**config.mk**
```make
export PLATFORM = ihp-sg13g2
export DESIGN_NAME = gray_pointer_sync
export DESIGN_NICKNAME = d
export VERILOG_FILES = /design/src/rtl/gray_pointer_sync.sv
export SDC_FILE = /design/constraint.sdc
export NUM_CORES = 1
export LEC_CHECK = 0
export ABC_AREA = 1
export BUFFER_PORTS_ARGS = -buffer_cell sg13g2_buf_2
export CAP_MARGIN = 30
export CORE_MARGIN = 35
export CORE_UTILIZATION = 40
export DETAILED_ROUTE_END_ITERATION = 8
export PLACE_DENSITY_LB_ADDON = 0.12
export SYNTH_ARGS = -nofsm -noshare
export SYNTH_HDL_FRONTEND = slang
export SYNTH_SLANG_ARGS = --single-unit
```
**constraint.sdc**
```tcl
create_clock -name clk -period 2.6 [get_ports clk]
set_input_delay 0.65 -clock clk [delete_from_list [all_inputs] [get_ports clk]]
set_output_delay 0.65 -clock clk [all_outputs]
set_load 0.1 [all_outputs]
```
**src/rtl/gray_pointer_sync.sv**
```systemverilog
// Gray-coded pointer synchroniser: multi-flop capture of a foreign-domain Gray pointer,
// Gray-to-binary conversion, step reporting and detection of illegal multi-bit transitions.
module gray_pointer_sync #(
  parameter int unsigned WIDTH       = 4,
  parameter int unsigned SYNC_STAGES = 2
) (
  input  logic             clk,
  input  logic             rst,
  input  logic [WIDTH-1:0] gray_in,
  input  logic             err_clear,
  output logic [WIDTH-1:0] gray_sync,
  output logic [WIDTH-1:0] bin_out,
  output logic             changed,
  output logic [WIDTH-1:0] step,
  output logic             multi_bit_err,
  output logic             err_sticky
);

  localparam int unsigned CntW = $clog2(SYNC_STAGES + 1);

  typedef enum logic [0:0] {StPrime, StTrack} state_e;

  state_e           state_q;
  logic [CntW-1:0]  prime_cnt_q;
  logic [WIDTH-1:0] gray_prev_q;
  logic [WIDTH-1:0] sync_q [SYNC_STAGES];

  logic [WIDTH-1:0] bin_sync;
  logic [WIDTH-1:0] gray_diff;
  logic             accept;
  logic             bad_step;

  // Pure flop chain; the first stage sees gray_in directly and nothing else.
  always_ff @(posedge clk or posedge rst) begin
    if (rst) begin
      for (int unsigned i = 0; i < SYNC_STAGES; i++) begin
        sync_q[i] <= '0;
      end
    end else begin
      sync_q[0] <= gray_in;
      for (int unsigned i = 1; i < SYNC_STAGES; i++) begin
        sync_q[i] <= sync_q[i-1];
      end
    end
  end

  assign gray_sync = sync_q[SYNC_STAGES-1];

  // Each binary bit is the XOR of all Gray bits at or above it.
  always_comb begin
    bin_sync = '0;
    for (int unsigned i = 0; i < WIDTH; i++) begin
      bin_sync[i] = ^(gray_sync >> i);
    end
  end

  always_comb begin
    gray_diff = gray_sync ^ gray_prev_q;
    accept    = (state_q == StTrack) && (gray_diff != '0);
    // More than one bit set <=> clearing the lowest set bit leaves something behind.
    bad_step  = accept && (|(gray_diff & (gray_diff - WIDTH'(1))));
  end

  always_ff @(posedge clk or posedge rst) begin
    if (rst) begin
      state_q       <= StPrime;
      prime_cnt_q   <= '0;
      gray_prev_q   <= '0;
      bin_out       <= '0;
      step          <= '0;
      changed       <= 1'b0;
      multi_bit_err <= 1'b0;
      err_sticky    <= 1'b0;
    end else begin
      changed       <= 1'b0;
      multi_bit_err <= 1'b0;

      // A fresh error outranks a simultaneous clear.
      if (bad_step) begin
        err_sticky <= 1'b1;
      end else if (err_clear) begin
        err_sticky <= 1'b0;
      end

      unique case (state_q)
        StPrime: begin
          if (prime_cnt_q == CntW'(SYNC_STAGES)) begin
            gray_prev_q <= gray_sync;
            bin_out     <= bin_sync;
            state_q     <= StTrack;
          end else begin
            prime_cnt_q <= prime_cnt_q + CntW'(1);
          end
        end
        StTrack: begin
          if (accept) begin
            gray_prev_q   <= gray_sync;
            bin_out       <= bin_sync;
            step          <= bin_sync - bin_out;
            changed       <= 1'b1;
            multi_bit_err <= bad_step;
          end
        end
        default: state_q <= StPrime;
      endcase
    end
  end

endmodule

```
==> impl_metrics.env, run 1 <==
export IMPL_track_usage_pct=2.35
export IMPL_number_of_synthesis_warnings=1
export IMPL_timing_final_crit_period_ps=1350
export IMPL_antenna_found_initial=0
export IMPL_port_buffers=21
export IMPL_finalCritPeriodShare_pct=52.0
export IMPL_fin_hold_ws_ps=195
export IMPL_worst_r2r_setup_slack_ps=1250
export IMPL_cts_root_buf="buf_4"
export IMPL_antenna_cells_inserted=0
export IMPL_post_synth_main_area_contributors="dfrbpq_1 62%, nand2_1 5.9%, xnor2_1 5.9%, a21oi_1 3.7%, nand2_2 3.3%"
export IMPL_final_layout_size_suffix_gt1_share_pct=26.9
export IMPL_cp_required_ps=2680
export IMPL_vias=687
export IMPL_numClockSinks=25
export IMPL_rows=17
export IMPL_synth_avg_cell_area_um2=18.4
export IMPL_areaGrowthSynthToFinish_pct=13.1
export IMPL_layout_cells_most_common_list="25 x dfrbpq_1, 21 x buf_2, 16 x nand2_1"
export IMPL_result_of_the_run="completed"
export IMPL_worst_skew_pair_late_latency_ps=190
export IMPL_detailed_place_hpwl_mm=2.60
export IMPL_routed_wl_metal3_mm=1.53
export IMPL_worst_slew_pin_slew_ps=229
export IMPL_drcViolationCount=0
export IMPL_synthesized_area_fraction_occupied_by_and_or_nand_nor_cells_pct=17.8
export IMPL_fin_worst_skew_ps=4.25
export IMPL_floorplan_io_pins=22
export IMPL_slowest_stage="dfrbpq_1"
export IMPL_max_cap_violations=0
export IMPL_drv_fanout=0
export IMPL_hold_class="flip-flop to flip-flop"
export IMPL_critPathKind="flip-flop to flip-flop"
export IMPL_worstSetupStartpoint="gray_sync[0]$_DFF_PP0_"
export IMPL_muxShareOfSynthArea_pct=0.919
export IMPL_cts_htree_levels=2
export IMPL_timing_critical_path_to_type="flip-flop"
export IMPL_detail_route_first_pass_iterations=4
export IMPL_synth_area_um2=1970
export IMPL_path_cells="xnor2_1 -> nand2_2 -> o21ai_1 -> nand2_2 -> inv_4 -> nand2b_2 -> buf_1 -> mux2_1"
export IMPL_mostFrequentLayoutCell="dfrbpq_1"
export IMPL_die_w_um=140
export IMPL_netlist_instances=107
export IMPL_grt_first_pass_wirelength_mm=4.86
export IMPL_crit_path_frequent_cell="nand2_2"
export IMPL_largest_net_degree_at_the_start_of_global_routing=9
export IMPL_dieHeight_um=140
export IMPL_worst_path_largest_cell_delay_ps=250
export IMPL_floorplan_die_area_um2=19700
export IMPL_dominant_combinational_cell_family_by_area_after_synthesis="simple AND/OR/NAND/NOR gates"
export IMPL_cpLargestDelayFamily="simple AND/OR/NAND/NOR gates"
export IMPL_cts_buffers_inserted=5
export IMPL_cts_max_path_buffers=2
export IMPL_antenna_left=0
export IMPL_first_global_vias=764
export IMPL_core_area_um2=4500
export IMPL_holdBufCountCts=0
export IMPL_cp_buffers_inverters=2
export IMPL_synth_seq_area_share_pct=62.0
export IMPL_max_slew_margin_rel_pct=90.9
export IMPL_ctsResizeCount=0
export IMPL_power_ir_vdd_worst_uv=2400
export IMPL_mappedNetlistNets=114
export IMPL_p_per_area_nw_per_um2=441
export IMPL_cts_post_setup_buffers_inserted=0
export IMPL_synth_xor_area_share_pct=6.62
export IMPL_detail_route_wl_per_cell_um=23.3
export IMPL_well_taps=0
export IMPL_final_hold_viol_count=0
export IMPL_clkTransAtPathRegs_ps=50
export IMPL_maxClockFrequency_mhz=739
export IMPL_route_final_wire_length_mm=3.12
export IMPL_wl_metal2_mm=1.58
export IMPL_vias_per_cell=5.13
export IMPL_synth_top_area_share_pct=62.0
export IMPL_ys_ff_latch=25
export IMPL_design_final_nets=140
export IMPL_grt_setup_unrepaired="no"
export IMPL_globalRouteOverflowTotal=0
export IMPL_final_setup_viol_count=0
export IMPL_cts_tree="done"
export IMPL_floorplan_initialDensity_pct=43.8
export IMPL_worst_hold_startpoint="sync_q[4]$_DFF_PP0_"
export IMPL_critical_path_reg2reg_startpoint="gray_sync[0]$_DFF_PP0_"
export IMPL_synth_area_leader_cell="dfrbpq_1"
export IMPL_power_leakage_nw=157
export IMPL_place_congestion=0.483
export IMPL_post_synthesis_compound_gate_area_fraction_pct=6.62
export IMPL_detailedRoute_firstIterationViolations=10
export IMPL_cp_max_fo=7
export IMPL_number_of_different_library_cells_in_the_post_synthesis_netlist=20
export IMPL_totalNegativeSetupSlack_ps=0
export IMPL_detailroute_wirelength_metal4_um=13
export IMPL_cp_arrival_ps=1430
export IMPL_crit_path_start_kind="flip-flop"
export IMPL_final_max_slew_violation_count=0
[worst paths after layout]
kind                            cells past startpoint                          to
worst min register to register                      0      gray_sync[0]$_DFF_PP0_
worst max register to register                      8  gray_prev_q[0]$_DFFE_PP0P_
max in group asynchronous                           4         step[3]$_DFFE_PP0P_
worst min-delay path                                0      gray_sync[0]$_DFF_PP0_
min in group asynchronous                           2         sync_q[7]$_DFF_PP0_
worst max-delay path                                8  gray_prev_q[0]$_DFFE_PP0P_
[logic make-up after synthesis]
| logic type | count (synthesis) |
|---|---|
| simple gates | 41 |
| flops | 25 |
| buf+inv | 17 |
| compound gates | 14 |
| xor+xnor | 9 |
| mux | 1 |
[power breakdown]
group          switching, mW  internal, mW
sequential            0.0163         0.563
combinational          0.195        0.0549
clock                 0.0788        0.0744
total                  0.290         0.693
[per-layer routing]
layer	track usage [%]	part of all wire, %	vias to the layer above
Metal1	-	-	409
Metal2	5.06	51	274
Metal3	4.39	49	4
Metal4	0	0.42	0
Metal5	0	0	-
[registers in the layout, summed over array words and instances, names as in the netlist]
signal and cells:
err_sticky 1, changed 1, bin_out 4, step 4, gray_sync 4, prime_cnt_q 2, gray_prev_q 3, sync_q 4
multi_bit_err 1, state_q 1
[layout make-up]
class / instances / area (um^2)
sequential: 25 / 1220
timing repair buffer: 25 / 220
fill: 251 / 2270
inverter: 11 / 67.1
clock buffer: 5 / 72.6
clock inverter: 3 / 16.3
multi-input combinational: 65 / 631
[per-stage QoR]
stage / std cells / worst slack (ps) / util, % / power [mW] / area (um^2)
after floorplan: 107 / 1310 / - / 0.790 / 1970
after global placement: 126 / 1180 / 47.6 / 0.840 / 2140
after detailed placement: 126 / 1160 / 47.6 / 0.843 / 2140
after CTS: 134 / 1220 / 49.6 / 0.999 / 2230
after global routing: 134 / 1100 / 49.6 / 1.03 / 2230
final: 134 / 1250 / 49.6 / 0.983 / 2230
[synth_stat cells (all sizes together)]
cell     n
nand2   22
inv     11
dfrbpq  25
nand2b   4
a21oi    8
a21o     1
or2      1
o21ai    5
mux2     1
nand3    6
xnor2    8
nor3     1
nor2     7
xor2     1
buf      6
No activity file was read; power rests on OpenSTA's default activity.
==> run 2, diff against run 1 <==
clock period = 1.19 ns   (was 2.6 ns; I/O delays follow)
==> run 2 against run 1 <==
Effect of this change:
- register-to-register slack got worse by 1200 ps
- design area rose by 9.1%
- sequential share of layout area fell by 4.3 points
- final cell count rose by 19%
- clock power rose by 120%
- largest cell class unchanged
- critical path depth did not move
- largest power group unchanged
- clock skew fell by 1.9 ps
- fmax rose by 21%
==> impl_metrics.env, run 2 (synthesized netlist as in run 1, its figures left out) <==
export IMPL_cp_arrival_ps=1190
export IMPL_vias=821
export IMPL_cts_htree_levels=2
export IMPL_share_clk_of_total_power_pct=15.5
export IMPL_cts_root_buf="buf_4"
export IMPL_cp_max_fo=6
export IMPL_worstSetupStartpoint="gray_prev_q[1]$_DFFE_PP0P_"
export IMPL_dieHeight_um=140
export IMPL_grt_setup_unrepaired="yes"
export IMPL_final_layout_size_suffix_gt1_share_pct=27.7
export IMPL_final_hold_viol_count=0
export IMPL_well_taps=0
export IMPL_grt_first_pass_wirelength_mm=4.65
export IMPL_cp_required_ps=1270
export IMPL_place_congestion=0.483
export IMPL_worst_skew_pair_late_latency_ps=190
export IMPL_layout_cells_most_common_list="26 x buf_1, 23 x buf_2, 21 x dfrbpq_1"
export IMPL_drcViolationCount=0
export IMPL_power_ir_vdd_worst_uv=4990
export IMPL_detail_route_first_pass_iterations=4
export IMPL_track_usage_pct=2.22
export IMPL_preCtsSetupSlack_ps=-12.3
export IMPL_detailed_place_hpwl_mm=2.56
export IMPL_critical_path_reg2reg_startpoint="gray_prev_q[1]$_DFFE_PP0P_"
export IMPL_clkTransAtPathRegs_ps=50
export IMPL_first_global_vias=747
export IMPL_die_w_um=140
export IMPL_route_final_wire_length_mm=3.37
export IMPL_antenna_found_initial=0
export IMPL_antenna_cells_inserted=0
export IMPL_place_inst=129
export IMPL_post_route_cell_area_um2=2430
export IMPL_finalCritPeriodShare_pct=93.9
export IMPL_hold_class="input pin to flip-flop"
export IMPL_crit_path_start_kind="flip-flop"
export IMPL_result_of_the_run="completed"
export IMPL_place_area_um2=2180
export IMPL_timing_critical_path_to_type="flip-flop"
export IMPL_p_per_area_nw_per_um2=903
export IMPL_design_final_nets=165
export IMPL_routed_wl_metal3_mm=1.64
export IMPL_maxClockFrequency_mhz=895
export IMPL_floorplan_die_area_um2=19700
export IMPL_net_switching_power_mw=0.654
export IMPL_top_signal_layer_used="Metal4"
export IMPL_worst_r2r_setup_slack_ps=70
export IMPL_floorplan_initialDensity_pct=43.8
export IMPL_worst_slew_pin_slew_ps=219
export IMPL_final_setup_viol_count=0
export IMPL_areaGrowthSynthToFinish_pct=23.3
export IMPL_postLayoutSetupSlackWorst_ps=73.0
export IMPL_mostFrequentLayoutCell="buf_1"
export IMPL_number_of_non_filler_instances_in_the_completed_layout=159
export IMPL_cts_tree="done"
export IMPL_globalRouteOverflowTotal=0
export IMPL_drv_fanout=0
export IMPL_timing_final_crit_period_ps=1120
export IMPL_combinationalPowerShare_pct=26.9
export IMPL_largest_net_degree_at_the_start_of_global_routing=9
export IMPL_reg2reg_depth=8
export IMPL_detail_route_wl_per_cell_um=21.2
export IMPL_port_buffers=21
export IMPL_crit_end="gray_prev_q[0]$_DFFE_PP0P_"
export IMPL_detailroute_wirelength_metal4_um=28
export IMPL_power_leakage_nw=142
export IMPL_intPower_mw=1.54
export IMPL_max_cap_violations=0
export IMPL_max_slew_margin_rel_pct=91.3
export IMPL_r2r_end="gray_prev_q[0]$_DFFE_PP0P_"
export IMPL_rows=17
export IMPL_fin_worst_skew_ps=2.33
export IMPL_critPathKind="flip-flop to flip-flop"
export IMPL_p_seq_share_pct=57.7
export IMPL_vias_per_cell=5.16
export IMPL_final_max_slew_violation_count=0
export IMPL_detailedRoute_firstIterationViolations=18
export IMPL_floorplan_io_pins=22
export IMPL_cts_buffers_inserted=5
export IMPL_wl_metal2_mm=1.70
export IMPL_core_area_um2=4500
export IMPL_netSwitchingFraction_pct=29.8
export IMPL_cts_max_path_buffers=2
export IMPL_number_of_fillers_in_the_final_layout=255
export IMPL_numClockSinks=25
export IMPL_antenna_left=0
==> run 2: layer usage <==
| layer | global-route usage, % | vias to the layer above |
|---|---|---|
| Metal2 | 4.86 | 356 |
| Metal3 | 4.09 | 8 |
| Metal5 | 0 | - |
| Metal4 | 0 | 0 |
| Metal1 | - | 457 |
==> run 2: power groups by stage <==
stage | sequential (mW) | clock (mW) | combinational (mW)
6_report | 1.27 | 0.340 | 0.591
5_1_grt | 1.27 | 0.376 | 0.629
4_1_cts | 1.27 | 0.351 | 0.581
3_5_place_dp | 1.28 | 0 | 0.567
3_3_place_gp | 1.28 | 0 | 0.566
2_1_floorplan | 1.55 | 0 | 0.178
==> run 2: how the worst min path moves through the flow <==
| stage | endpoint | cells past startpoint | slack [ps] | start |
|---|---|---|---|---|
| after floorplan | gray_sync[0]$_DFF_PP0_ | 0 | 180 | sync_q[4]$_DFF_PP0_ |
| after global placement | gray_sync[2]$_DFF_PP0_ | 0 | 180 | sync_q[6]$_DFF_PP0_ |
| after detailed placement | gray_sync[0]$_DFF_PP0_ | 0 | 180 | sync_q[4]$_DFF_PP0_ |
| after CTS | sync_q[6]$_DFF_PP0_ | 1 | 180 | gray_in[2] |
| after global routing | sync_q[6]$_DFF_PP0_ | 1 | 170 | gray_in[2] |
| final | sync_q[5]$_DFF_PP0_ | 1 | 190 | gray_in[1] |
==> run 2: final cells by class <==
| type | instances | area, um^2 | area share (%) |
|---|---|---|---|
| Timing Repair Buffer | 50 | 412 | 16.9 |
| Sequential cell | 25 | 1230 | 50.6 |
| Clock inverter | 3 | 16.3 | 0.671 |
| Clock buffer | 5 | 72.6 | 2.98 |
| Multi-Input combinational cell | 65 | 635 | 26.1 |
| Inverter | 11 | 67.1 | 2.76 |
==> run 2: per-stage QoR <==
stage	power (mW)	setup TNS, ps	hold slack (ps)	utilization, %
after global routing	2.28	-29.6	171	54.1
after global placement	1.84	0	185	48.3
final	2.20	0	188	54.1
after floorplan	1.73	0	184	-
after CTS	2.20	0	182	51.5
after detailed placement	1.85	-22.7	184	48.3
==> run 2: timing repair <==
action / in CTS / in global routing
cloned: 0 / 0
pin swaps: 2 / 11
setup buffers: 7 / 16
hold buffers: 0 / 0
gates resized for setup: 1 / 4
endpoints found under the setup margin: 4 / 9
==> run 2: worst max-delay path, cell delays in order, from the launching register on <==
cell and delay, ps:
dfrbpq_1 200, xnor2_1 120, nand2_2 80, o21ai_1 160
nand2_2 110, inv_4 40, nand2b_2 80, buf_1 90
mux2_1 130
==> run 3, diff against run 2 <==
ABC_AREA = default   (was 1)
==> run 3 against run 2 <==
Effect of this change:
- total power up 3.9%
- first-iteration DRC count up 17%
- core utilization down 2.3 points
- synthesized cell count fell by 9.3%
- clock skew about the same
- largest power group unchanged
- sequential share of layout area is 2.3 points higher
==> impl_metrics.env, run 3 <==
export IMPL_final_core_utilization_pct=51.7
export IMPL_core_area_um2=4500
export IMPL_crit_path_start_kind="flip-flop"
export IMPL_number_of_synthesis_warnings=1
export IMPL_detailed_place_hpwl_mm=2.63
export IMPL_cpLargestDelayFamily="XOR/XNOR gates"
export IMPL_cts_htree_levels=2
export IMPL_ys_ff_latch=25
export IMPL_clkTransAtPathRegs_ps=50
export IMPL_combinationalPowerShare_pct=28.3
export IMPL_intPower_mw=1.57
export IMPL_rows=17
export IMPL_power_ir_vdd_worst_uv=7620
export IMPL_place_congestion=0.489
export IMPL_floorplan_die_area_um2=19700
export IMPL_ys_flop_type="dfrbpq_1"
export IMPL_worst_skew_pair_late_latency_ps=190
export IMPL_globalRouteOverflowTotal=0
export IMPL_p_seq_share_pct=56.5
export IMPL_worst_hold_startpoint="gray_in[3]"
export IMPL_numClockSinks=25
export IMPL_port_buffers=21
export IMPL_number_of_non_filler_instances_in_the_completed_layout=134
export IMPL_netSwitchingFraction_pct=31.2
export IMPL_result_of_the_run="completed"
export IMPL_detailedRoute_firstIterationViolations=21
export IMPL_synth_seq_area_share_pct=61.8
export IMPL_drcViolationCount=0
export IMPL_grt_first_pass_wirelength_mm=5.13
export IMPL_antenna_left=0
export IMPL_first_global_vias=803
export IMPL_timing_final_crit_period_ps=1110
export IMPL_net_switching_power_mw=0.712
export IMPL_antenna_cells_inserted=0
export IMPL_slowest_stage="xor2_1"
export IMPL_number_of_different_library_cells_in_the_post_synthesis_netlist=22
export IMPL_worst_slew_pin_slew_ps=217
export IMPL_netlist_instances=97
export IMPL_cp_required_ps=1270
export IMPL_power_leakage_nw=149
export IMPL_synth_area_um2=1980
export IMPL_maxClockFrequency_mhz=899
export IMPL_timing_critical_path_to_type="flip-flop"
export IMPL_mostFrequentLayoutCell="buf_2"
export IMPL_final_max_slew_violation_count=0
export IMPL_grt_setup_unrepaired="yes"
export IMPL_cts_root_buf="buf_4"
export IMPL_floorplan_initialDensity_pct=44.0
export IMPL_worst_path_largest_cell_delay_ps=220
export IMPL_place_inst=123
export IMPL_floorplan_io_pins=22
export IMPL_synth_most_common_cell="dfrbpq_1"
export IMPL_synth_common_cells="25 x dfrbpq_1, 10 x xnor2_1, 9 x nand2_1, 8 x o21ai_1"
export IMPL_cp_max_fo=4
export IMPL_drv_fanout=0
export IMPL_detail_route_wl_per_cell_um=25.2
export IMPL_fin_hold_ws_ps=186
export IMPL_worstSetupStartpoint="gray_sync[3]$_DFF_PP0_"
export IMPL_critPathKind="flip-flop to flip-flop"
export IMPL_p_per_area_nw_per_um2=980
export IMPL_cts_buffers_inserted=5
export IMPL_route_final_wire_length_mm=3.38
export IMPL_final_layout_size_suffix_gt1_share_pct=26.1
export IMPL_share_clk_of_total_power_pct=15.2
export IMPL_cts_tree="done"
export IMPL_synth_avg_cell_area_um2=20.4
export IMPL_dieHeight_um=140
export IMPL_path_cells="xor2_1 -> xor2_1 -> xnor2_1 -> xnor2_1 -> mux2_1"
export IMPL_vias=746
export IMPL_report_power_total_mw=2.28
export IMPL_max_slew_margin_rel_pct=91.3
export IMPL_totalNegativeSetupSlack_ps=0
export IMPL_max_cap_violations=0
export IMPL_final_setup_viol_count=0
export IMPL_vias_per_cell=5.57
export IMPL_largest_net_degree_at_the_start_of_global_routing=9
export IMPL_critical_path_depth=5
export IMPL_layout_cells_most_common_list="24 x buf_2, 21 x dfrbpq_1, 12 x buf_1"
export IMPL_cp_buffers_inverters=0
export IMPL_detail_route_first_pass_iterations=4
export IMPL_well_taps=0
export IMPL_critical_path_reg2reg_startpoint="gray_sync[3]$_DFF_PP0_"
export IMPL_post_synth_main_area_contributors="dfrbpq_1 62%, xnor2_1 7.3%, mux2_1 4.6%, o21ai_1 3.7%, nand2_1 3.3%"
export IMPL_final_hold_viol_count=0
export IMPL_areaGrowthSynthToFinish_pct=17.6
export IMPL_min_path_cells=1
export IMPL_cts_max_path_buffers=2
export IMPL_finalCritPeriodShare_pct=93.4
export IMPL_cp_arrival_ps=1190
export IMPL_die_w_um=140
export IMPL_design_final_nets=140
export IMPL_synth_area_leader_cell="dfrbpq_1"
export IMPL_track_usage_pct=2.45
export IMPL_reg2reg_depth=5
export IMPL_mappedNetlistNets=104
export IMPL_synth_top_area_share_pct=61.8
export IMPL_holdBufCountCts=0
export IMPL_antenna_found_initial=0
export IMPL_fin_worst_skew_ps=2.52
export IMPL_hold_class="input pin to flip-flop"
-- run 3: metrics by stage --
stage                     cell area, um^2  worst slack [ps]
final                                2330              78.2
after CTS                            2300              23.5
after floorplan                      1980              23.2
after global routing                 2330             -4.18
after global placement               2210              87.9
after detailed placement             2210              46.5
-- run 3: cell families (layout without fill, tap and decap cells) --
family	after synthesis	after routing	share of synthesized area, %
AO/OA/AOI/OAI	15	15	7.69
XOR/XNOR	13	13	9.52
AND/OR/NAND/NOR	24	24	10.1
multiplexers	7	7	6.59
flip-flops	25	25	61.8
buffers and inverters	13	50	4.30
-- run 3: per-layer routing --
layer | vias up | track usage (%) | routed length, um
Metal1 | 412 | - | -
Metal2 | 324 | 5.33 | 1700
Metal3 | 10 | 4.54 | 1620
Metal4 | 0 | 0 | 59
Metal5 | - | 0 | 0
-- run 3: layout make-up --
type	count	area (um^2)
multi-input combinational	59	671
timing repair buffer	36	305
clock buffer	5	72.6
clock inverter	3	16.3
sequential	25	1230
fill	252	2170
inverter	6	32.7
-- run 3: path summary, 6_finish.rpt --
kind | end | slack (ps)
setup / recovery | step[0]$_DFFE_PP0P_ | 80
hold / removal | sync_q[7]$_DFF_PP0_ | 190
setup reg to reg | step[0]$_DFFE_PP0P_ | 80
hold reg to reg | gray_sync[2]$_DFF_PP0_ | 200
max in group asynchronous | sync_q[6]$_DFF_PP0_ | 570
min in group asynchronous | gray_sync[3]$_DFF_PP0_ | 380
-- run 3: power groups by stage --
| stage | registers (mW) | logic [mW] | clock network (mW) |
|---|---|---|---|
| 6_report | 1.29 | 0.646 | 0.347 |
| 5_1_grt | 1.30 | 0.688 | 0.401 |
| 4_1_cts | 1.29 | 0.650 | 0.366 |
| 3_5_place_dp | 1.31 | 0.648 | 0 |
| 3_3_place_gp | 1.30 | 0.644 | 0 |
| 2_1_floorplan | 1.61 | 0.198 | 0 |
-- run 3: what timing repair did --
action                     4_1_cts  5_1_grt
setup endpoints to repair        0        3
gates resized for setup          0        3
setup buffers                    0        3
